The PDK used here is IHP SG13G2 with a modified .lib file: the timing, capacitance and power values were changed, while the .lef, .gds and wire RC files are unchanged. All results below are for the modified .lib, and differ from what the original PDK gives.

==> config.mk <==
export PLATFORM = ihp-sg13g2
export DESIGN_NAME = spmv_val_rd_arbiter
export DESIGN_NICKNAME = d
export VERILOG_FILES = /design/src/rtl/spmv_val_rd_arbiter.sv
export SDC_FILE = /design/constraint.sdc
export NUM_CORES = 1
export LEC_CHECK = 0
export ABC_AREA = 1
export CORE_AREA = 22 22 527 530
export CTS_CLUSTER_SIZE = 8
export DETAILED_ROUTE_END_ITERATION = 8
export DIE_AREA = 0 0 549 552
export DONT_BUFFER_PORTS = 1
export LIB_FILES = /design/modified/sg13g2_stdcell_typ_1p20V_25C.lib
export SYNTH_ARGS = -nofsm -noshare
export SYNTH_HDL_FRONTEND = slang
export SYNTH_SLANG_ARGS = --single-unit
==> constraint.sdc <==
create_clock -name clk -period 1.1 [get_ports clk]
set_input_delay 0 -clock clk [delete_from_list [all_inputs] [get_ports clk]]
set_output_delay 0 -clock clk [all_outputs]
set_load 0.01 [all_outputs]
==> src/rtl/spmv_val_rd_arbiter.sv <==
// spmv_val_rd_arbiter
//   Read-only AXI arbiter sharing the single HBM Val port among
//   CONF_NUM_KERNEL spmv_calc_kernel Val masters.
//   - AR: round-robin pick among requesting kernels, request latched and
//     re-issued on m_ar* from registers, at most one AR per two cycles.
//   - Grant order is kept in an in-order ID FIFO (OST_DEPTH deep); the FIFO
//     head selects which kernel sees the R channel (combinational steering).
//
// Ports
//   clk, rstn                 clock, asynchronous active-low reset
//   s_ar* / s_arvalid/ready   per-kernel AR channels, kernel i at slice i
//   s_r*  / s_rvalid/ready    per-kernel R channels (data/resp broadcast)
//   m_ar* / m_arvalid/ready   HBM AR channel
//   m_r*  / m_rvalid/ready    HBM R channel
//   ost_cnt                   bursts issued and not yet completed
//   busy                      outstanding bursts or an AR being issued
//
// Optional build macro SPMV_VAL_ARB_PERF_EN adds:
//   perf_grant_cnt            per-kernel saturating AR grant counters
//   perf_stall_cnt            saturating count of cycles a request is
//                             pending while the order FIFO is full
module spmv_val_rd_arbiter #(
   parameter int unsigned CONF_NUM_KERNEL = 4,
   parameter int unsigned ADDR_W          = 48,
   parameter int unsigned DATA_W          = 256,
   parameter int unsigned OST_DEPTH       = 16
) (
   input  logic                              clk,
   input  logic                              rstn,
   input  logic [CONF_NUM_KERNEL*ADDR_W-1:0] s_araddr,
   input  logic [CONF_NUM_KERNEL*8-1:0]      s_arlen,
   input  logic [CONF_NUM_KERNEL*3-1:0]      s_arsize,
   input  logic [CONF_NUM_KERNEL*2-1:0]      s_arburst,
   input  logic [CONF_NUM_KERNEL-1:0]        s_arvalid,
   output logic [CONF_NUM_KERNEL-1:0]        s_arready,
   output logic [CONF_NUM_KERNEL*DATA_W-1:0] s_rdata,
   output logic [CONF_NUM_KERNEL*2-1:0]      s_rresp,
   output logic [CONF_NUM_KERNEL-1:0]        s_rlast,
   output logic [CONF_NUM_KERNEL-1:0]        s_rvalid,
   input  logic [CONF_NUM_KERNEL-1:0]        s_rready,
   output logic [ADDR_W-1:0]                 m_araddr,
   output logic [7:0]                        m_arlen,
   output logic [2:0]                        m_arsize,
   output logic [1:0]                        m_arburst,
   output logic                              m_arvalid,
   input  logic                              m_arready,
   input  logic [DATA_W-1:0]                 m_rdata,
   input  logic [1:0]                        m_rresp,
   input  logic                              m_rlast,
   input  logic                              m_rvalid,
   output logic                              m_rready,
   output logic [$clog2(OST_DEPTH):0]        ost_cnt,
   output logic                              busy
`ifdef SPMV_VAL_ARB_PERF_EN
   ,
   output logic [CONF_NUM_KERNEL*32-1:0]     perf_grant_cnt,
   output logic [31:0]                       perf_stall_cnt
`endif
);

   localparam int unsigned IDX_W = (CONF_NUM_KERNEL > 1) ? $clog2(CONF_NUM_KERNEL) : 1;
   localparam int unsigned PTR_W = (OST_DEPTH > 1) ? $clog2(OST_DEPTH) : 1;
   localparam int unsigned CNT_W = $clog2(OST_DEPTH) + 1;

   typedef enum logic [0:0] {
      IDLE,
      ISSUE
   } state_t;

   state_t           state;
   logic [IDX_W-1:0] rr_ptr;
   logic [IDX_W-1:0] ar_idx;
   logic [IDX_W-1:0] win_idx;
   logic             win_found;
   logic             ost_full;
   logic             fifo_empty;
   logic             ar_hs;
   logic             r_pop;

   logic [IDX_W-1:0] ord_mem [OST_DEPTH];
   logic [PTR_W-1:0] wr_ptr;
   logic [PTR_W-1:0] rd_ptr;
   logic [IDX_W-1:0] head_idx;

   function automatic logic [PTR_W-1:0] ptr_inc(input logic [PTR_W-1:0] p);
      return (p == PTR_W'(OST_DEPTH - 1)) ? '0 : p + PTR_W'(1);
   endfunction

   assign ost_full   = (ost_cnt == CNT_W'(OST_DEPTH));
   assign fifo_empty = (ost_cnt == '0);
   assign ar_hs      = m_arvalid & m_arready;
   assign head_idx   = ord_mem[rd_ptr];
   assign busy       = !fifo_empty || (state != IDLE);

   // Round-robin scan: first requester at or above rr_ptr, wrapping.
   always_comb begin
      int unsigned      cand;
      logic [IDX_W-1:0] cand_idx;
      win_idx   = '0;
      win_found = 1'b0;
      cand      = 0;
      cand_idx  = '0;
      for (int unsigned off = 0; off < CONF_NUM_KERNEL; off++) begin
         cand = 32'(rr_ptr) + off;
         if (cand >= CONF_NUM_KERNEL) cand = cand - CONF_NUM_KERNEL;
         cand_idx = cand[IDX_W-1:0];
         if (!win_found && s_arvalid[cand_idx]) begin
            win_found = 1'b1;
            win_idx   = cand_idx;
         end
      end
   end

   // AR FSM: latch winner in IDLE, present it from registers in ISSUE.
   always_ff @(posedge clk or negedge rstn) begin
      if (!rstn) begin
         state     <= IDLE;
         rr_ptr    <= '0;
         ar_idx    <= '0;
         m_araddr  <= '0;
         m_arlen   <= '0;
         m_arsize  <= '0;
         m_arburst <= '0;
         m_arvalid <= 1'b0;
      end else begin
         case (state)
            IDLE: begin
               if (win_found && !ost_full) begin
                  state     <= ISSUE;
                  ar_idx    <= win_idx;
                  m_araddr  <= s_araddr[win_idx*ADDR_W +: ADDR_W];
                  m_arlen   <= s_arlen[win_idx*8 +: 8];
                  m_arsize  <= s_arsize[win_idx*3 +: 3];
                  m_arburst <= s_arburst[win_idx*2 +: 2];
                  m_arvalid <= 1'b1;
               end
            end
            ISSUE: begin
               if (m_arready) begin
                  state     <= IDLE;
                  m_arvalid <= 1'b0;
                  rr_ptr    <= (ar_idx == IDX_W'(CONF_NUM_KERNEL - 1)) ? '0 : ar_idx + IDX_W'(1);
               end
            end
            default: state <= IDLE;
         endcase
      end
   end

   // Kernel AR handshake completes in the same cycle as the HBM handshake.
   always_comb begin
      s_arready = '0;
      if (state == ISSUE && m_arready) s_arready[ar_idx] = 1'b1;
   end

   // Order FIFO storage (no reset needed: validity is tracked by ost_cnt).
   always_ff @(posedge clk) begin
      if (ar_hs) ord_mem[wr_ptr] <= ar_idx;
   end

   always_ff @(posedge clk or negedge rstn) begin
      if (!rstn) begin
         wr_ptr  <= '0;
         rd_ptr  <= '0;
         ost_cnt <= '0;
      end else begin
         if (ar_hs) wr_ptr <= ptr_inc(wr_ptr);
         if (r_pop) rd_ptr <= ptr_inc(rd_ptr);
         case ({ar_hs, r_pop})
            2'b10:   ost_cnt <= ost_cnt + CNT_W'(1);
            2'b01:   ost_cnt <= ost_cnt - CNT_W'(1);
            default: ost_cnt <= ost_cnt;
         endcase
      end
   end

   // R steering: only the FIFO head kernel sees the HBM R channel.
   always_comb begin
      s_rvalid = '0;
      s_rlast  = '0;
      m_rready = 1'b0;
      if (!fifo_empty) begin
         s_rvalid[head_idx] = m_rvalid;
         s_rlast[head_idx]  = m_rlast;
         m_rready           = s_rready[head_idx];
      end
   end

   assign r_pop   = m_rvalid & m_rready & m_rlast;
   assign s_rdata = {CONF_NUM_KERNEL{m_rdata}};
   assign s_rresp = {CONF_NUM_KERNEL{m_rresp}};

`ifdef SPMV_VAL_ARB_PERF_EN
   logic [31:0] grant_cnt [CONF_NUM_KERNEL];
   logic [31:0] stall_cnt;

   always_ff @(posedge clk or negedge rstn) begin
      if (!rstn) begin
         for (int unsigned k = 0; k < CONF_NUM_KERNEL; k++) grant_cnt[k] <= '0;
         stall_cnt <= '0;
      end else begin
         for (int unsigned k = 0; k < CONF_NUM_KERNEL; k++) begin
            if (ar_hs && ar_idx == IDX_W'(k) && grant_cnt[k] != '1)
               grant_cnt[k] <= grant_cnt[k] + 32'd1;
         end
         if ((|s_arvalid) && ost_full && stall_cnt != '1)
            stall_cnt <= stall_cnt + 32'd1;
      end
   end

   always_comb begin
      perf_grant_cnt = '0;
      for (int unsigned k = 0; k < CONF_NUM_KERNEL; k++)
         perf_grant_cnt[k*32 +: 32] = grant_cnt[k];
   end

   assign perf_stall_cnt = stall_cnt;
`endif

endmodule
==> ihp-sg13g2_excerpts/config.mk <==
# From ihp-sg13g2/config.mk (excerpt)
# A value set with ?= is a default, which the design's own settings replace.
export DONT_USE_CELLS += \
sg13g2_lgcp_1 \
sg13g2_sighold \
sg13g2_slgcp_1 \
sg13g2_dfrbp_2
export MIN_ROUTING_LAYER    ?= Metal2
export MAX_ROUTING_LAYER    ?= Metal5
==> ihp-sg13g2_excerpts/tech.lef <==
# From ihp-sg13g2/lef/sg13g2_tech.lef (excerpt)
LAYER Metal1
  TYPE ROUTING ;
  DIRECTION HORIZONTAL ;
  PITCH 0.42 ;
  WIDTH 0.16 ;
END Metal1
LAYER Metal2
  TYPE ROUTING ;
  DIRECTION VERTICAL ;
  PITCH 0.48 ;
  WIDTH 0.20 ;
END Metal2
LAYER Metal3
  TYPE ROUTING ;
  DIRECTION HORIZONTAL ;
  PITCH 0.42 ;
  WIDTH 0.20 ;
END Metal3
LAYER Metal4
  TYPE ROUTING ;
  DIRECTION VERTICAL ;
  PITCH 0.48 ;
  WIDTH 0.20 ;
END Metal4
LAYER Metal5
  TYPE ROUTING ;
  DIRECTION HORIZONTAL ;
  PITCH 0.42 ;
  WIDTH 0.20 ;
END Metal5
# From ihp-sg13g2/lef/sg13g2_stdcell.lef (excerpt)
SITE CoreSite
  CLASS CORE ;
  SIZE 0.48 BY 3.78 ;
END CoreSite
==> ihp-sg13g2_excerpts/setRC.tcl <==
# From ihp-sg13g2/setRC.tcl (excerpt)
# Resistance in kohm and capacitance in pF, per um of wire. Final timing uses extracted values instead.
set_layer_rc -layer Metal2 -resistance 2.53519E-03 -capacitance 1.69121E-04
set_layer_rc -layer Metal3 -resistance 1.54329E-03 -capacitance 1.82832E-04
set_layer_rc -layer Metal4 -resistance 6.31424E-04 -capacitance 1.66454E-04
set_layer_rc -layer Metal5 -resistance 6.84051E-04 -capacitance 8.57431E-05
set_wire_rc -signal -resistance 2.07259E-03 -capacitance 1.73072E-04
set_wire_rc -clock -resistance 2.48603E-03 -capacitance 1.44812E-04
==> ihp-sg13g2_excerpts/modified/cells.lib <==
/* modified .lib (not the original values) */
/* An excerpt, not the whole library; the values are the modified ones that the flow read. Cells:
   for some kinds of gate, the type with the most total area after synthesis of run 1. It also
   covers part of the worst setup path after synthesis of run 1. Delay tables are given for some
   arcs of that path, cut to the rows and columns near its slews and loads. Where several tables fit
   an arc's edges, the slowest sets its delay; tables that set no delay on this path are left out.
   Further tables are examples, with their first few index points only. Other cells, attributes and
   tables are omitted. */
/* /design/modified/sg13g2_stdcell_typ_1p20V_25C.lib (modified) */
library (sg13g2_stdcell_typ_1p20V_25C) {
  delay_model : table_lookup;
  capacitive_load_unit (1,pf);
  leakage_power_unit : "1pW";
  time_unit : "1ns";
  voltage_unit : "1V";
  nom_voltage : 1.2;
  power_lut_template (POWER_7x7ds1) {
    variable_1 : input_transition_time;
    variable_2 : total_output_net_capacitance;
  }
  lu_table_template (TIMING_DELAY_7x7ds1) {
    variable_1 : input_net_transition;
    variable_2 : total_output_net_capacitance;
  }
  power_lut_template (passive_POWER_7x1ds1) {
    variable_1 : input_transition_time;
  }
  cell (sg13g2_a21o_1) {
    area : 12.7008;
    cell_leakage_power : 175.709;
    pin (X) {
      direction : "output";
      function : "((A1*A2)+B1)";
      timing () {
        related_pin : "A1";
        timing_sense : positive_unate;
        timing_type : combinational;
        cell_rise (TIMING_DELAY_7x7ds1) {
          index_1 ("0.0186, 0.0966, 0.174");
          index_2 ("0.001, 0.0234");
          values ( \
            "0.0638073, 0.119653", \
            "0.092148, 0.148093", \
            "0.112233, 0.169065" \
          );
        }
      }
    }
    pin (A1) {
      direction : "input";
      capacitance : 0.00228277;
    }
    pin (A2) {
      direction : "input";
      capacitance : 0.00235817;
    }
    pin (B1) {
      direction : "input";
      capacitance : 0.00221057;
    }
  }
  cell (sg13g2_buf_1) {
    area : 7.2576;
    cell_leakage_power : 82.7377;
    pin (X) {
      direction : "output";
      function : "A";
      internal_power () {
        related_pin : "A";
        rise_power (POWER_7x7ds1) {
          index_1 ("0.0186, 0.0966, 0.174");
          index_2 ("0.001, 0.0234, 0.039");
          values ( \
            "0.0049144, 0.005267, 0.00525795", \
            "0.00468102, 0.00497003, 0.00503608", \
            "0.00471369, 0.00492571, 0.00493312" \
          );
        }
      }
    }
    pin (A) {
      direction : "input";
      capacitance : 0.00217285;
    }
  }
  cell (sg13g2_buf_8) {
    area : 23.5872;
    pin (X) {
      direction : "output";
      function : "A";
      timing () {
        related_pin : "A";
        timing_sense : positive_unate;
        timing_type : combinational;
        cell_fall (TIMING_DELAY_7x7ds1) {
          index_1 ("0.0186, 0.0966");
          index_2 ("0.001, 0.1872");
          values ( \
            "0.0485414, 0.0990097", \
            "0.0771525, 0.128552" \
          );
        }
      }
    }
    pin (A) {
      direction : "input";
      capacitance : 0.00822315;
    }
  }
  cell (sg13g2_dfrbpq_1) {
    area : 48.9888;
    cell_leakage_power : 372.677;
    pin (Q) {
      direction : "output";
      function : "IQ";
      timing () {
        related_pin : "CLK";
        timing_sense : non_unate;
        timing_type : rising_edge;
        cell_rise (TIMING_DELAY_7x7ds1) {
          index_1 ("0.0186, 0.0966");
          index_2 ("0.001, 0.0234, 0.039");
          values ( \
            "0.114108, 0.161736, 0.193357", \
            "0.141535, 0.189582, 0.221288" \
          );
        }
      }
    }
    pin (CLK) {
      direction : "input";
      capacitance : 0.0025758;
      internal_power () {
        rise_power (passive_POWER_7x1ds1) {
          index_1 ("0.0186, 0.0966");
          values ( \
            "0.00740136, 0.00714254" \
          );
        }
      }
    }
    pin (D) {
      direction : "input";
      capacitance : 0.00132025;
    }
    pin (RESET_B) {
      direction : "input";
      capacitance : 0.00473059;
    }
    ff (IQ,IQN) {
      clear : "RESET_B'";
      clocked_on : "CLK";
      next_state : "D";
    }
  }
  cell (sg13g2_inv_1) {
    area : 5.4432;
    cell_leakage_power : 49.1425;
    pin (Y) {
      direction : "output";
      function : "!(A)";
      timing () {
        related_pin : "A";
        timing_sense : negative_unate;
        timing_type : combinational;
        cell_fall (TIMING_DELAY_7x7ds1) {
          index_1 ("0.0186, 0.0966");
          index_2 ("0.001, 0.0234");
          values ( \
            "0.0133221, 0.0483393", \
            "0.0265884, 0.0789595" \
          );
        }
      }
    }
    pin (A) {
      direction : "input";
      capacitance : 0.00240866;
    }
  }
  cell (sg13g2_mux2_1) {
    area : 18.144;
    cell_leakage_power : 211.852;
    pin (X) {
      direction : "output";
      function : "(!S*A0)+(S*A1)";
      timing () {
        related_pin : "A1";
        timing_sense : positive_unate;
        timing_type : combinational;
        cell_fall (TIMING_DELAY_7x7ds1) {
          index_1 ("0.0186, 0.0966");
          index_2 ("0.001, 0.0234, 0.039");
          values ( \
            "0.060136, 0.106496, 0.129757", \
            "0.0797785, 0.126751, 0.150132" \
          );
        }
      }
    }
    pin (A0) {
      direction : "input";
      capacitance : 0.00255811;
    }
    pin (A1) {
      direction : "input";
      capacitance : 0.00265384;
    }
    pin (S) {
      direction : "input";
      capacitance : 0.00464629;
    }
  }
  cell (sg13g2_nand2_2) {
    area : 10.8864;
    pin (Y) {
      direction : "output";
      function : "!(A*B)";
      timing () {
        related_pin : "A";
        timing_sense : negative_unate;
        timing_type : combinational;
        cell_fall (TIMING_DELAY_7x7ds1) {
          index_1 ("0.0186, 0.0966");
          index_2 ("0.001, 0.0468");
          values ( \
            "0.0158226, 0.0732376", \
            "0.0277386, 0.0968345" \
          );
        }
      }
    }
    pin (A) {
      direction : "input";
      capacitance : 0.00514429;
    }
    pin (B) {
      direction : "input";
      capacitance : 0.00525608;
    }
  }
  cell (sg13g2_nand2b_1) {
    area : 9.072;
    cell_leakage_power : 129.904;
    pin (Y) {
      direction : "output";
      function : "!(!A_N*B)";
    }
    pin (A_N) {
      direction : "input";
      capacitance : 0.00206281;
    }
    pin (B) {
      direction : "input";
      capacitance : 0.00278334;
    }
  }
  cell (sg13g2_nor3_1) {
    area : 9.072;
    cell_leakage_power : 124.56;
    pin (Y) {
      direction : "output";
      function : "!(A+B+C)";
    }
    pin (A) {
      direction : "input";
      capacitance : 0.00273999;
    }
    pin (B) {
      direction : "input";
      capacitance : 0.00275026;
    }
    pin (C) {
      direction : "input";
      capacitance : 0.00263787;
    }
  }
  cell (sg13g2_nor3_2) {
    area : 16.3296;
    pin (Y) {
      direction : "output";
      function : "!(A+B+C)";
      timing () {
        related_pin : "C";
        timing_sense : negative_unate;
        timing_type : combinational;
        cell_rise (TIMING_DELAY_7x7ds1) {
          index_1 ("0.0186, 0.0966");
          index_2 ("0.001, 0.0468, 0.078");
          values ( \
            "0.0462979, 0.253526, 0.390759", \
            "0.0695274, 0.282839, 0.420789" \
          );
        }
      }
    }
    pin (A) {
      direction : "input";
      capacitance : 0.00524132;
    }
    pin (B) {
      direction : "input";
      capacitance : 0.00523414;
    }
    pin (C) {
      direction : "input";
      capacitance : 0.00507038;
    }
  }
  cell (sg13g2_o21ai_1) {
    area : 9.072;
    cell_leakage_power : 153.234;
    pin (Y) {
      direction : "output";
      function : "!((A1+A2)*B1)";
      timing () {
        related_pin : "B1";
        timing_sense : negative_unate;
        timing_type : combinational;
        when : "(!A1 * A2)";
        cell_fall (TIMING_DELAY_7x7ds1) {
          index_1 ("0.0186, 0.0966");
          index_2 ("0.001, 0.0234, 0.039");
          values ( \
            "0.0186248, 0.0765068, 0.115708", \
            "0.0313044, 0.100592, 0.140383" \
          );
        }
      }
      internal_power () {
        related_pin : "B1";
        rise_power (POWER_7x7ds1) {
          index_1 ("0.0186, 0.0966");
          index_2 ("0.001, 0.0234, 0.039");
          values ( \
            "0.00144996, 0.00188966, 0.00188313", \
            "0.00131865, 0.00168758, 0.00172094" \
          );
        }
      }
    }
    pin (A1) {
      direction : "input";
      capacitance : 0.00330412;
    }
    pin (A2) {
      direction : "input";
      capacitance : 0.00327379;
    }
    pin (B1) {
      direction : "input";
      capacitance : 0.00314544;
    }
  }
  cell (sg13g2_or2_1) {
    area : 9.072;
    cell_leakage_power : 86.1713;
    pin (X) {
      direction : "output";
      function : "(A+B)";
      timing () {
        related_pin : "A";
        timing_sense : positive_unate;
        timing_type : combinational;
        cell_rise (TIMING_DELAY_7x7ds1) {
          index_1 ("0.0186, 0.0966, 0.174");
          index_2 ("0.001, 0.0234");
          values ( \
            "0.035511, 0.0770748", \
            "0.0589242, 0.100818", \
            "0.0740231, 0.116464" \
          );
        }
      }
    }
    pin (A) {
      direction : "input";
      capacitance : 0.00182687;
    }
    pin (B) {
      direction : "input";
      capacitance : 0.00169987;
    }
  }
  cell (sg13g2_tiehi) {
    area : 7.2576;
    cell_leakage_power : 60.3887;
    pin (L_HI) {
      direction : "output";
      function : "1";
    }
  }
  cell (sg13g2_xnor2_1) {
    area : 14.5152;
    cell_leakage_power : 190.872;
    pin (Y) {
      direction : "output";
      function : "!(A^B)";
      timing () {
        related_pin : "A";
        timing_sense : non_unate;
        timing_type : combinational;
        cell_rise (TIMING_DELAY_7x7ds1) {
          index_1 ("0.0186, 0.0966, 0.174");
          index_2 ("0.001, 0.0234");
          values ( \
            "0.0310058, 0.106257", \
            "0.0467045, 0.124592", \
            "0.0564569, 0.140429" \
          );
        }
      }
    }
    pin (A) {
      direction : "input";
      capacitance : 0.00404769;
    }
    pin (B) {
      direction : "input";
      capacitance : 0.00366358;
    }
  }
}
Results with the modified .lib:
# Word-level counts from Yosys, hierarchy flattened

Memory sizes are Yosys's and may differ from the RTL's.
Index checks and enable logic that the tools add are counted.

Equal/unequal tests: 8
Reductions and logical operators: 18
Add/sub/neg operators: 12
$lt $le $gt $ge: 12
Shift operators: 4
Multipliers: 2
Mux-type cells: 42
Bitwise operators: 6

Operators by type and width:

| kind                | number |
|---|---|
| $shiftx 192x9->48   | 1 |
| $shiftx 32x6->8     | 1 |
| $mux 4              | 5 |
| $lt 2x3->1 const B  | 6 |
| $mux 1              | 18 |
| $mux 2              | 9 |
| $shiftx 12x5->3     | 1 |
| $bmux 1 s2          | 5 |
| $pmux 5 s2          | 1 |
| $ge 3x3->1 const B  | 3 |
| $add 4x1->4 const B | 2 |
| $and 4x4->4         | 2 |
| $eq 4x4->1 const B  | 2 |
| $mul 2x2->4 const B | 2 |
| $shiftx 8x4->2      | 1 |
| $sub 2x1->2 const B | 4 |
| $logic_and 1x1->1   | 7 |
| $add 2x2->3 const B | 2 |
| $reduce_and 2->1    | 3 |
| $add 5x1->5 const B | 1 |
| $eq 5x5->1 const B  | 1 |
| $logic_not 1->1     | 5 |
| $logic_not 5->1     | 1 |
| $sub 5x1->5 const B | 1 |
| other kinds (13)    | 20 |

Logic and storage cells: 116
Output and inout bits: 1113
Memories: 1
Flip-flop bits (word level): 80
Memory bits (writable): 32

Memory list:

| memory  | depth | bits a word | read ports | clocked after Yosys merged registers in | wr ports | line | source |
|---|---|---|---|---|---|---|---|
| ord_mem | 16    | 2           | 1          | 0                                       | 1        | 80   | `logic [IDX_W-1:0] ord_mem [OST_DEPTH];` |

# Logic depth before layout (Yosys ltp)

Gate-level depths: netlist of run 1.

Depth in word-level cells: 17
Depth in mapped cells: 21

# Worst setup path before layout of run 1

OpenSTA, ideal clock, no wires.

Path type: register to register
From: register rr_ptr[0]
To: register m_araddr[29]
Path slack: 0.197 ns
Stages on the path, launching flop included: 16
Data arrival time: 0.818 ns
Setup time: 0.086 ns
Clock period less this slack: 0.903 ns
Cell sequence: dfrbpq_1 buf_8 xnor2_1 or2_1 nand2_2 nor3_2 nand3b_1 nand2_2 buf_8 buf_16 buf_8 o21ai_1 inv_1 o21ai_1 o21ai_1 mux2_1

Word-level cells in the longest chain between the ends: 16
Elaborated cells on any way between the ends: 41
Those cells by class: 7 x add/sub; 1 x mul; 4 x order compare; 1 x shift; 20 x mux; 8 x reduce/logical

Ends and longest elaborated chain:

| item                                                 | line | source |
|---|---|---|
| start, declared                                      | 71   | `logic [IDX_W-1:0] rr_ptr;` |
| start signal, assigned                               | 142  | `rr_ptr <= (ar_idx == IDX_W'(CONF_NUM_KERNEL - 1)) ? '0 : ar_idx + IDX_W'(1);` |
| branches (longest 16 deep; another with $add 2x1->3) | --   |  |
| end signal, assigned                                 | 131  | `m_araddr <= s_araddr[win_idx*ADDR_W +: ADDR_W];` |
| end, declared                                        | 41   | `output logic [ADDR_W-1:0] m_araddr,` |

Parallel ways; which one is timed is not known. The select of a mux whose other input is x is not followed.
A chain may end at the register's enable or synchronous reset.

# Worst setup path in the final report of run 1

From: register rr_ptr[0]
To: register m_araddr[34]

The elaborated chain is that of the path after synthesis.

# Use of the excerpt's cells after synthesis of run 1

Instances and area:

| cell type                     | number | area of all instances (um^2) |
|---|---|---|
| buf_1                         | 1048   | 7606.0 |
| dfrbpq_1                      | 112    | 5486.7 |
| o21ai_1                       | 259    | 2349.6 |
| nand2b_1                      | 164    | 1487.8 |
| inv_1                         | 124    | 675.0 |
| mux2_1                        | 32     | 580.6 |
| buf_8                         | 14     | 330.2 |
| xnor2_1                       | 12     | 174.2 |
| nand2_2                       | 9      | 98.0 |
| a21o_1                        | 2      | 25.4 |
| nor3_1                        | 2      | 18.1 |
| or2_1                         | 2      | 18.1 |
| nor3_2                        | 1      | 16.3 |
| tiehi                         | 1      | 7.3 |
| types not in the excerpt (11) | 255    | 2356.9 |
| all cells                     | 2037   | 21230.3 |

# Slew, load and delay along the worst setup path after synthesis of run 1

OpenSTA, ideal clock, no wires.

Path type: register to register
Clock arrival at the launching flip-flop: 0.0000 ns

Arcs:

| cell type | pins   | edges      | input transition (ns) | fanout | load capacitance (pF) | arc delay (ns) |
|---|---|---|---|---|---|---|
| dfrbpq_1  | CLK->Q | rise->rise | 0.0000                | 2      | 0.0112                | 0.1293 |
| buf_8     | A->X   | rise->rise | 0.0412                | 10     | 0.0318                | 0.0608 |
| xnor2_1   | A->Y   | rise->rise | 0.0232                | 3      | 0.0076                | 0.0540 |
| or2_1     | A->X   | rise->rise | 0.0549                | 2      | 0.0085                | 0.0603 |
| nand2_2   | A->Y   | rise->fall | 0.0288                | 3      | 0.0099                | 0.0288 |
| nor3_2    | C->Y   | fall->rise | 0.0247                | 2      | 0.0048                | 0.0652 |
| nand3b_1  | A_N->Y | rise->rise | 0.0676                | 1      | 0.0052                | 0.0503 |
| nand2_2   | A->Y   | rise->fall | 0.0237                | 1      | 0.0081                | 0.0256 |
| buf_8     | A->X   | fall->fall | 0.0213                | 5      | 0.0402                | 0.0602 |
| buf_16    | A->X   | fall->fall | 0.0236                | 10     | 0.0387                | 0.0556 |
| buf_8     | A->X   | fall->fall | 0.0180                | 10     | 0.0301                | 0.0562 |
| o21ai_1   | A2->Y  | fall->rise | 0.0206                | 1      | 0.0024                | 0.0424 |
| inv_1     | A->Y   | rise->fall | 0.0376                | 1      | 0.0031                | 0.0202 |
| o21ai_1   | B1->Y  | fall->rise | 0.0133                | 1      | 0.0032                | 0.0196 |
| o21ai_1   | B1->Y  | rise->fall | 0.0442                | 1      | 0.0026                | 0.0272 |
| mux2_1    | A1->X  | fall->fall | 0.0232                | 1      | 0.0013                | 0.0620 |

Data arrival time: 0.8176 ns
Data required time: 1.0143 ns
Path slack: 0.1966 ns

Results with the modified .lib:
==> results of run 1 <==
[Yosys cell counts]
cell type,instances
a21o_1,2
nand2_2,9
buf_8,14
inv_2,5
nand4_1,3
or2_1,2
buf_1,1048
dfrbpq_1,112
nand2_1,136
tiehi,1
nor3_2,1
buf_4,22
o21ai_1,259
buf_2,4
inv_1,124
xnor2_1,12
nand3b_1,7
nor3_1,2
nand3_1,70
nor2_1,1
buf_16,4
nor2_2,1
nand2b_1,164
inv_4,2
mux2_1,32
[layer usage]
| metal | part of all wire | routed length (µm) | global-route usage |
|---|---|---|---|
| Metal2 | 0.39 | 53000 | 0.101 |
| Metal3 | 0.52 | 70300 | 0.103 |
| Metal4 | 0.074 | 10100 | 0.00998 |
| Metal5 | 0.019 | 2550 | 0.00336 |
[cells in the final DEF, fill, tap and decap left out]
cell / netlist / routed
a21o_1: 2 / 2
antennanp: 0 / 1
buf_1: 1048 / 94
buf_16: 4 / 34
buf_2: 4 / 24
buf_4: 22 / 14
buf_8: 14 / 49
dfrbpq_1: 112 / 109
dfrbpq_2: 0 / 3
dlygate4sd3_1: 0 / 233
inv_1: 124 / 110
inv_16: 0 / 1
inv_2: 5 / 17
inv_4: 2 / 1
inv_8: 0 / 2
mux2_1: 32 / 32
nand2_1: 136 / 119
nand2_2: 9 / 26
nand2b_1: 164 / 164
nand3_1: 70 / 70
nand3b_1: 7 / 7
nand4_1: 3 / 3
nor2_1: 1 / 1
nor2_2: 1 / 1
nor3_1: 2 / 2
nor3_2: 1 / 1
o21ai_1: 259 / 259
or2_1: 2 / 2
tiehi: 1 / 32
xnor2_1: 12 / 12
[registers in the layout, summed over array words and instances (netlist names), 3 cells and up]
register,cells
wr_ptr,4
rd_ptr,4
ost_cnt,5
m_arsize,3
m_araddr,48
m_arlen,8
ord_mem,32
[layout make-up]
cell class                 instances  area [µm²]
antenna                            1        5.44
clock buffer                      17         771
multi-input combinational        701        6590
tie                               32         232
timing repair buffer             431        6830
inverter                         131         804
fill                           19200      235000
sequential                       112        5490
[kinds of logic (layout without fill, tap and decap cells)]
logic type,Yosys count,after routing,share of synthesized area
AOI/OAI and AO/OA,261,261,0.112
xor gates and xnor gates,12,12,0.00820
buffers and inverters,1223,579,0.434
DFF,112,112,0.258
muxes,32,32,0.0273
other,1,33,0.000342
and+or+nand+nor,396,396,0.160
[final timing paths]
check | start | end | slack, ns | cells past startpoint
worst min register to register | wr_ptr[1]$_DFFE_PN0P_ | wr_ptr[1]$_DFFE_PN0P_ | 0.19 | 1
worst min-delay path | m_rdata[75] | s_rdata[843] | 0.00002 | 0
worst max-delay path | rr_ptr[0]$_DFFE_PN0P_ | m_araddr[34]$_DFFE_PN0P_ | -0.18 | 20
worst max register to register | rr_ptr[0]$_DFFE_PN0P_ | m_araddr[34]$_DFFE_PN0P_ | -0.18 | 20
max in group asynchronous | rstn | ost_cnt[0]$_DFFE_PN0P_ | 0.20 | 4
min in group asynchronous | rstn | m_araddr[39]$_DFFE_PN0P_ | 0.38 | 2
[worst reg2reg max path: stages (launching register included)]
cell and delay [ns]:
dfrbpq_2 0.14, buf_8 0.06, o21ai_1 0.09, buf_1 0.07
nand2b_1 0.04, nand2_1 0.03, inv_2 0.02, nand2_2 0.02
nand3b_1 0.03, nand2_2 0.03, buf_8 0.07, buf_16 0.07
buf_16 0.06, buf_16 0.06, buf_16 0.05, buf_1 0.06
o21ai_1 0.08, inv_1 0.03, o21ai_1 0.04, o21ai_1 0.06
mux2_1 0.07
[stage by stage]
stage / worst slack (ns) / TNS (ns) / hold WS (ns) / utilization
floorplan: 0.197 / 0 / 0.0476 / -
global placement: -0.141 / -5.45 / 0.0000823 / 0.0573
detailed placement: -0.273 / -8.20 / 0.0000823 / 0.0573
CTS: -0.166 / -8.22 / -0.0140 / 0.0770
global route: -0.350 / -17.98 / 0.000201 / 0.0811
finish: -0.179 / -5.64 / 0.0000162 / 0.0811
[timing repair]
action | CTS | global route
setup endpoints to repair | 67 | 73
hold endpoints to repair | 120 | 1
setup buffers | 12 | 29
gates resized for setup | 54 | 99
pin swaps | 18 | 40
hold buffers | 232 | 1
==> metrics, run 1 <==
Worst-path clk slew roughly 0.030 ns; DR iter-0 viols between 1000 and 1500; clock network latency to the later pin of the worst-skew pair 0.19 ns; placed insts about 1100; Synthesis Warnings 1; Die Y between 500 and 600 µm; pin count of the biggest net entering global routing 43; Top delay family on crit path buffers and inverters; drt drc 0; sequential element share of the synthesized area 0.258; DR vias about 11000; DR vias/cell 7.83; Max Freq roughly 0.78 GHz; Final Hold Fails 0; Worst slew margin 0.877; FP Rows 134; setup repair after global routing missed its margin yes; Final Cycle Share 1.16; maxcap violations 0; Cell Chain, Critical Path buf_8 -> o21ai_1 -> buf_1 -> nand2b_1 -> nand2_1 -> inv_2 -> nand2_2 -> nand3b_1 -> nand2_2 -> buf_8 -> buf_16 -> buf_16 -> buf_16 -> buf_16 -> buf_1 -> o21ai_1 -> inv_1 -> o21ai_1 -> o21ai_1 -> mux2_1; CTS Buf Count 17; WP data required ~1.2 ns; final setup fails 62; Final Wtd Congestion between 0.6 and 0.7; gr usage total 0.0542; Die Span X about 550 µm; Starting Density 0.0831; Clock Sink Count 112; vias in the first global route approximately 11000; mean area per synthesized cell 10.4 µm²; Placement Cell Area between 10000 and 15000 µm²; share of layout cells above drive strength 1 0.121; crit end category flip-flop; global route total overflow 0; IO buf count 0; CP max stage delay 0.14 ns; class of the worst hold path in2out; Seq cells post-synth approximately 110; failing checks max-fanout violations, negative setup slack; Final Cell Area roughly 21000 µm²; Well Taps 0; final net count approximately 1900; crit path buf inv count 10; Die Area just over 300000 µm²; antenna violations before repair 2; ranking of synthesized cells by area buf_1, dfrbpq_1, o21ai_1, nand2b_1, nand2_1; max-slew violation count 0; DRT antenna net count 0; Cell Area, Synth approximately 21000 µm²; Least-Margin Pin Slew approximately 0.3 ns; I/O pin cnt about 1600; cell count after synthesis about 2000; first-pass GRT wire length 159 mm; DP Wirelength 108 mm; status complete, but fails checks; critical path's slowest cell dfrbpq_2; Startpoint Class flip-flop; Tmin final 1.28 ns; CTS tree built; Final Skew between 0.02 and 0.03 ns; crit-path max FO 8; P&R area growth vs syn -2.35%; fin worst setup slack -0.179 ns; Max clock buf depth 2; wire length per cell 95.4 µm; share of the synthesized area in the top cell type 0.358; Arrival @ worst endpoint between 1 and 1.5 ns; total wire length roughly 140 mm; max-fanout violation count 1; critical path class reg2reg; core area between 200000 and 300000 µm²; CTS root buf buf_16; Synth area leader buf_1; DR pass1 iterations 5; htree depth 4; Cell variety after synth 25; Non-Filler Instances around 1400
Power of run 1 is not shown: default switching activity piles up to over one toggle a cycle in this logic, so the estimate is an artifact.
==> run 2: changes to the inputs <==
- SETUP_SLACK_MARGIN: not set -> 0.5
Results with the modified .lib:
==> run 2 against run 1 <==
The run still ends with max-fanout violations, negative setup slack unresolved; register-to-register slack about the same; global-route usage rose by 0.11 points; non-clock buffer count up 6; worst hold slack barely moved; critical path depth is 3 lower; sequential share of layout area decreased by 1.0 points; first-iteration DRC count down 29%; routed wire length increased by 1.0%; count of clock-buffer cells in the layout is 15 higher; sequential cell count unchanged; fmax increased by 0.45%; clock skew down 0.0083 ns.
==> metrics, run 2 (synthesis gave the netlist of run 1 again) <==
Die Y 552 µm (unchanged); Max clock buf depth 2 (unchanged); max-fanout violation count 1 (unchanged); drt drc 0 (unchanged); I/O pin cnt 1628 (unchanged); CTS root buf buf_16; Placement Cell Area 14700 µm² (+0.14%); DR pass1 iterations 5 (unchanged); WP data required 1.20 ns (+0.02 ns); pin count of the biggest net entering global routing 29 (-33%); gr usage total 0.0552 (+0.00106); wire length per cell 94.9 µm (-0.57%); P&R area growth vs syn 1.80%; htree depth 4 (unchanged); CTS Buf Count 17 (unchanged); setup repair after global routing missed its margin yes; DR iter-0 viols 912 (-29%); Startpoint Class flip-flop; pre-CTS WS -0.127 ns (+0.145 ns); max-slew violation count 0 (unchanged); Worst slew margin 0.863 (-0.0137); most frequent cells in the layout o21ai_1, dlygate4sd3_1, nand2b_1, nand2_1, dfrbpq_1; FP Rows 134 (unchanged); Final Skew 0.0168 ns (-0.00834 ns); core area 256000 µm² (unchanged); DR vias 11100 (-0.81%); fin worst setup slack -0.173 ns (+0.00571 ns); failing checks max-fanout violations, negative setup slack; share of layout cells above drive strength 1 0.167 (+0.0453); Worst-path clk slew 0.02 ns (about the same); Clock Sink Count 112 (unchanged); number of flip-flops under the largest register name 48 (unchanged); Tmin final 1.27 ns (-0.00571 ns); crit-path max FO 8 (unchanged); critical path class reg2reg; Starting Density 0.0831 (unchanged); class of the worst hold path in2out; Post-Route Utilization 0.0846 (+0.00345); Die Span X 549 µm (unchanged); Largest regs m_araddr (48), ord_mem (32), m_arlen (8); DR vias/cell 7.64 (-2.4%); final setup fails 59 (-4.8%); crit path from rr_ptr[0]$_DFFE_PN0P_; DRT antenna net count 0 (unchanged); Final Hold Fails 0 (unchanged); CTS tree built; global route total overflow 0 (unchanged); worst flop-to-flop path startpoint rr_ptr[0]$_DFFE_PN0P_; maxcap violations 0 (unchanged); Die Area 303000 µm² (unchanged); Non-Filler Instances 1448 (+1.6%); Max Freq 0.785 GHz (+0.45%); Final Cycle Share 1.16 (-0.00519); Final Cell Area 21600 µm² (+4.3%); clock network latency to the later pin of the worst-skew pair 0.19 ns (about the same); DP Wirelength 107 mm (-0.35%); vias in the first global route 10600 (+0.41%); total wire length 137 mm (+1.0%); min-delay src m_rdata[144]; placed insts 1118 (-0.89%); Biggest register m_araddr; Final Wtd Congestion 0.618 (-0.90%); final net count 1947 (+0.31%); IO buf count 0 (unchanged); Well Taps 0 (unchanged); status complete, but fails checks; first-pass GRT wire length 161 mm (+1.6%); Arrival @ worst endpoint 1.37 ns (about the same); most common cell after layout, fill and taps aside o21ai_1; antenna violations before repair 8 (+6); Least-Margin Pin Slew 0.343 ns (+0.0344 ns); crit end category flip-flop
run 2: what timing repair did:
item	CTS	global route
gates resized for setup	170	79
endpoints found under the setup margin	121	161
setup buffers	30	16
hold buffers	234	2
pin swaps	36	36
hold endpoints to repair	123	1
gates cloned	0	0
run 2: worst paths after layout:
| check | slack [ns] | to | cells after the start |
|---|---|---|---|
| setup / recovery | -0.17 | m_arsize[1]$_DFFE_PN0P_ | 17 |
| hold / removal | 0.00002 | s_rdata[144] | 0 |
| setup reg to reg | -0.17 | m_arsize[1]$_DFFE_PN0P_ | 17 |
| hold reg to reg | 0.19 | ord_mem[13][1]$_DFFE_PP_ | 2 |
| max in group asynchronous | 0.48 | m_araddr[5]$_DFFE_PN0P_ | 4 |
| min in group asynchronous | 0.29 | rd_ptr[0]$_DFFE_PN0P_ | 2 |
run 2: per-stage QoR:
stage | hold slack (ns) | TNS (ns)
after global placement | 0.0000827 | -0.365
after floorplan | 0.0476 | 0
after CTS | -0.0920 | -4.36
after detailed placement | 0.0000827 | -1.55
after global routing | 0.000215 | -13.98
final | 0.0000163 | -4.19
run 2: metal layers:
layer | track usage | up-vias | part of all wire | wire, µm
Metal4 | 0.0122 | 147 | 0.082 | 11300
Metal1 | - | 4194 | - | -
Metal2 | 0.103 | 5534 | 0.39 | 53200
Metal3 | 0.103 | 1187 | 0.51 | 70300
Metal5 | 0.00299 | - | 0.019 | 2630
run 2: cell type report:
cell class	count	area, µm²
antenna	3	16.3
clock buffer	32	880
fill	19100	234000
inverter	131	905
multi-input combinational	701	6660
sequential	112	5510
tie	32	232
timing repair buffer	437	7410
run 2: worst max-delay path, stage by stage, from the launching register on:
cell and delay [ns]:
dfrbpq_2 0.14, buf_8 0.06, buf_1 0.05, o21ai_1 0.08
nand2_2 0.04, nor3_2 0.10, nand3b_1 0.05, nand2_2 0.04
buf_16 0.07, buf_1 0.08, buf_16 0.06, buf_16 0.05
buf_16 0.05, nand2b_1 0.02, o21ai_1 0.03, buf_2 0.06
o21ai_1 0.12, mux2_1 0.08
Power of run 2 is left out for the same reason.
==> run 3: changes to the inputs <==
==> constraint.sdc (replaced) <==
create_clock -name clk -period 1.1 [get_ports clk]
set_input_delay 0.11 -clock clk [delete_from_list [all_inputs] [get_ports clk]]
set_output_delay 0.11 -clock clk [all_outputs]
set_load 0.01 [all_outputs]
Results with the modified .lib:
==> run 3 against run 2 <==
The run still ends with max-fanout violations, negative setup slack unresolved; sequential cell count unchanged; first-iteration DRC count decreased by 27%; via count decreased by 13%; worst hold slack improved by 0.030 ns.
==> metrics, run 3 (synthesis gave the netlist of run 1 again) <==
Final Cycle Share 1.14 (-0.0182); DR vias 9636 (-13%); final setup fails 65 (+10%); P&R area growth vs syn -12.8%; Final Hold Fails 0 (unchanged); max-fanout violation count 2 (+1); pre-CTS WS -0.0918 ns (+0.0354 ns); final net count 1788 (-8.2%); global route total overflow 0 (unchanged); max-slew violation count 0 (unchanged); most frequent cells in the layout o21ai_1, nand2b_1, nand2_1, buf_1, inv_1; fill count 19400 (+1.4%); setup repair after global routing missed its margin yes; DRT antenna net count 0 (unchanged); htree depth 4 (unchanged); critical path class reg2reg; WP data required 1.19 ns (about the same); Metal4 WL post-DR 7.48 mm (-34%); gr usage total 0.0502 (-0.00505); pin count of the biggest net entering global routing 81 (+180%); Starting Density 0.0831 (unchanged); Metal3 WL post-DR 68.2 mm (-3.0%); IO buf count 0 (unchanged); CTS Buf Count 17 (unchanged); reg2reg setup slack -0.15 ns (+0.02 ns); Final Wtd Congestion 0.623 (+0.73%); DR vias/cell 7.49 (-1.9%); Max Freq 0.798 GHz (+1.6%); Die Y 552 µm (unchanged); antenna violations before repair 1 (-7); most common cell after layout, fill and taps aside o21ai_1; Biggest register m_araddr; status complete, but fails checks; class of the worst hold path in2async; DR pass1 iterations 4 (-1); total wire length 127 mm (-7.3%); Clock Sink Count 112 (unchanged); share of layout cells above drive strength 1 0.181 (+0.0144); Well Taps 0 (unchanged); maxcap violations 0 (unchanged); Final Skew 0.0657 ns (+0.0488 ns); vias in the first global route 9057 (-15%); Arrival @ worst endpoint 1.34 ns (-0.03 ns); drt drc 0 (unchanged); setup_tns -4.40 ns (-0.211 ns); failing checks max-fanout violations, negative setup slack; CTS root buf buf_16; CTS tree built; first-pass GRT wire length 144 mm (-11%); Startpoint Class flip-flop; core area 256000 µm² (unchanged); Tmin final 1.25 ns (-0.0200 ns); I/O pin cnt 1628 (unchanged); DP Wirelength 110 mm (+2.2%); Min Hold Slack 0.0301 ns (+0.0301 ns); Die Area 303000 µm² (unchanged); Largest regs m_araddr (48), ord_mem (32), m_arlen (8); critical path's slowest cell dfrbpq_2; Register Area 5540 µm² (+0.63%); Worst slew margin 0.899 (+0.0360); Metal2 Wirelength 49.8 mm (-6.4%); CP max stage delay 0.14 ns (about the same); Die Span X 549 µm (unchanged); FP Rows 134 (unchanged); fin worst setup slack -0.153 ns (+0.0200 ns); crit end category flip-flop; Least-Margin Pin Slew 0.253 ns (-0.0903 ns); Multi-input gate area 6660 µm² (about the same); most used cell, CP o21ai_1; clock network latency to the later pin of the worst-skew pair 0.22 ns (+0.03 ns); Worst-path clk slew 0.02 ns (about the same); Max clock buf depth 2 (unchanged); total inserted antenna cells 0 (-3); Cell Chain, Critical Path buf_8 -> o21ai_1 -> nand2_1 -> nor3_2 -> nand3b_1 -> nand2_2 -> buf_16 -> buf_8 -> buf_8 -> buf_2 -> o21ai_1 -> inv_1 -> o21ai_1 -> o21ai_1 -> mux2_1; wire length per cell 99.0 µm (+4.4%); DR iter-0 viols 669 (-27%); crit-path max FO 8 (unchanged); number of flip-flops under the largest register name 48 (unchanged)
## run 3: cell count changes in the layout (fill, tap and decap cells not counted), moves of 3 or more
| cell | delta |
|---|---|
| buf_2 | -5 |
| buf_1 | +15 |
| dlygate4sd3_1 | -147 |
| buf_4 | -6 |
| buf_16 | -15 |
| inv_4 | -4 |
| antennanp | -3 |
| dfrbpq_1 | -19 |
| dfrbpq_2 | +19 |
## run 3: metrics by stage
step	utilization	cell area (µm²)	std cells
after detailed placement	0.0577	14700	1128
after global placement	0.0577	14700	1128
final	0.0724	18500	1286
after global routing	0.0724	18500	1286
after CTS	0.0662	16900	1198
after floorplan	-	21600	2068
## run 3: final timing paths
| path | start | cells after the start | to |
|---|---|---|---|
| min in group clk | s_arlen[6] | 3 | m_arlen[6]$_DFFE_PN0P_ |
| min reg2reg | wr_ptr[1]$_DFFE_PN0P_ | 1 | wr_ptr[1]$_DFFE_PN0P_ |
| max | rr_ptr[0]$_DFFE_PN0P_ | 15 | m_araddr[44]$_DFFE_PN0P_ |
| max reg2reg | rr_ptr[0]$_DFFE_PN0P_ | 15 | m_araddr[44]$_DFFE_PN0P_ |
| max in group asynchronous | rstn | 2 | m_araddr[35]$_DFFE_PN0P_ |
| min | rstn | 0 | m_araddr[30]$_DFFE_PN0P_ |
## run 3: what timing repair did
| action | in CTS | in global routing |
|---|---|---|
| hold buffers | 10 | 78 |
| resized for setup | 130 | 50 |
| setup endpoints to repair | 135 | 151 |
| pin swaps | 20 | 17 |
| setup buffers | 28 | 10 |
| hold endpoints to repair | 11 | 76 |
| gates cloned | 0 | 0 |
## run 3: final cells by class
cell class,instances,share of cell area
Multi-Input combinational cell,701,0.360
Sequential cell,112,0.300
Timing Repair Buffer,278,0.232
Inverter,131,0.0479
Clock buffer,32,0.0475
Tie cell,32,0.0125
## run 3: critical path: cells and delay by family, from the launching register on
kind | cells | cell delay, ns
simple gates | 4 | 0.28
buf+inv | 6 | 0.38
flops | 1 | 0.14
compound gates | 4 | 0.22
mux | 1 | 0.07
## run 3: per-layer routing
metal,part of all wire,vias to the layer above,global-route usage
Metal2,0.39,4931,0.0882
Metal1,-,3876,-
Metal5,0.015,-,0.00275
Metal3,0.54,759,0.0998
Metal4,0.059,70,0.00873
Power of run 3 is left out for the same reason.
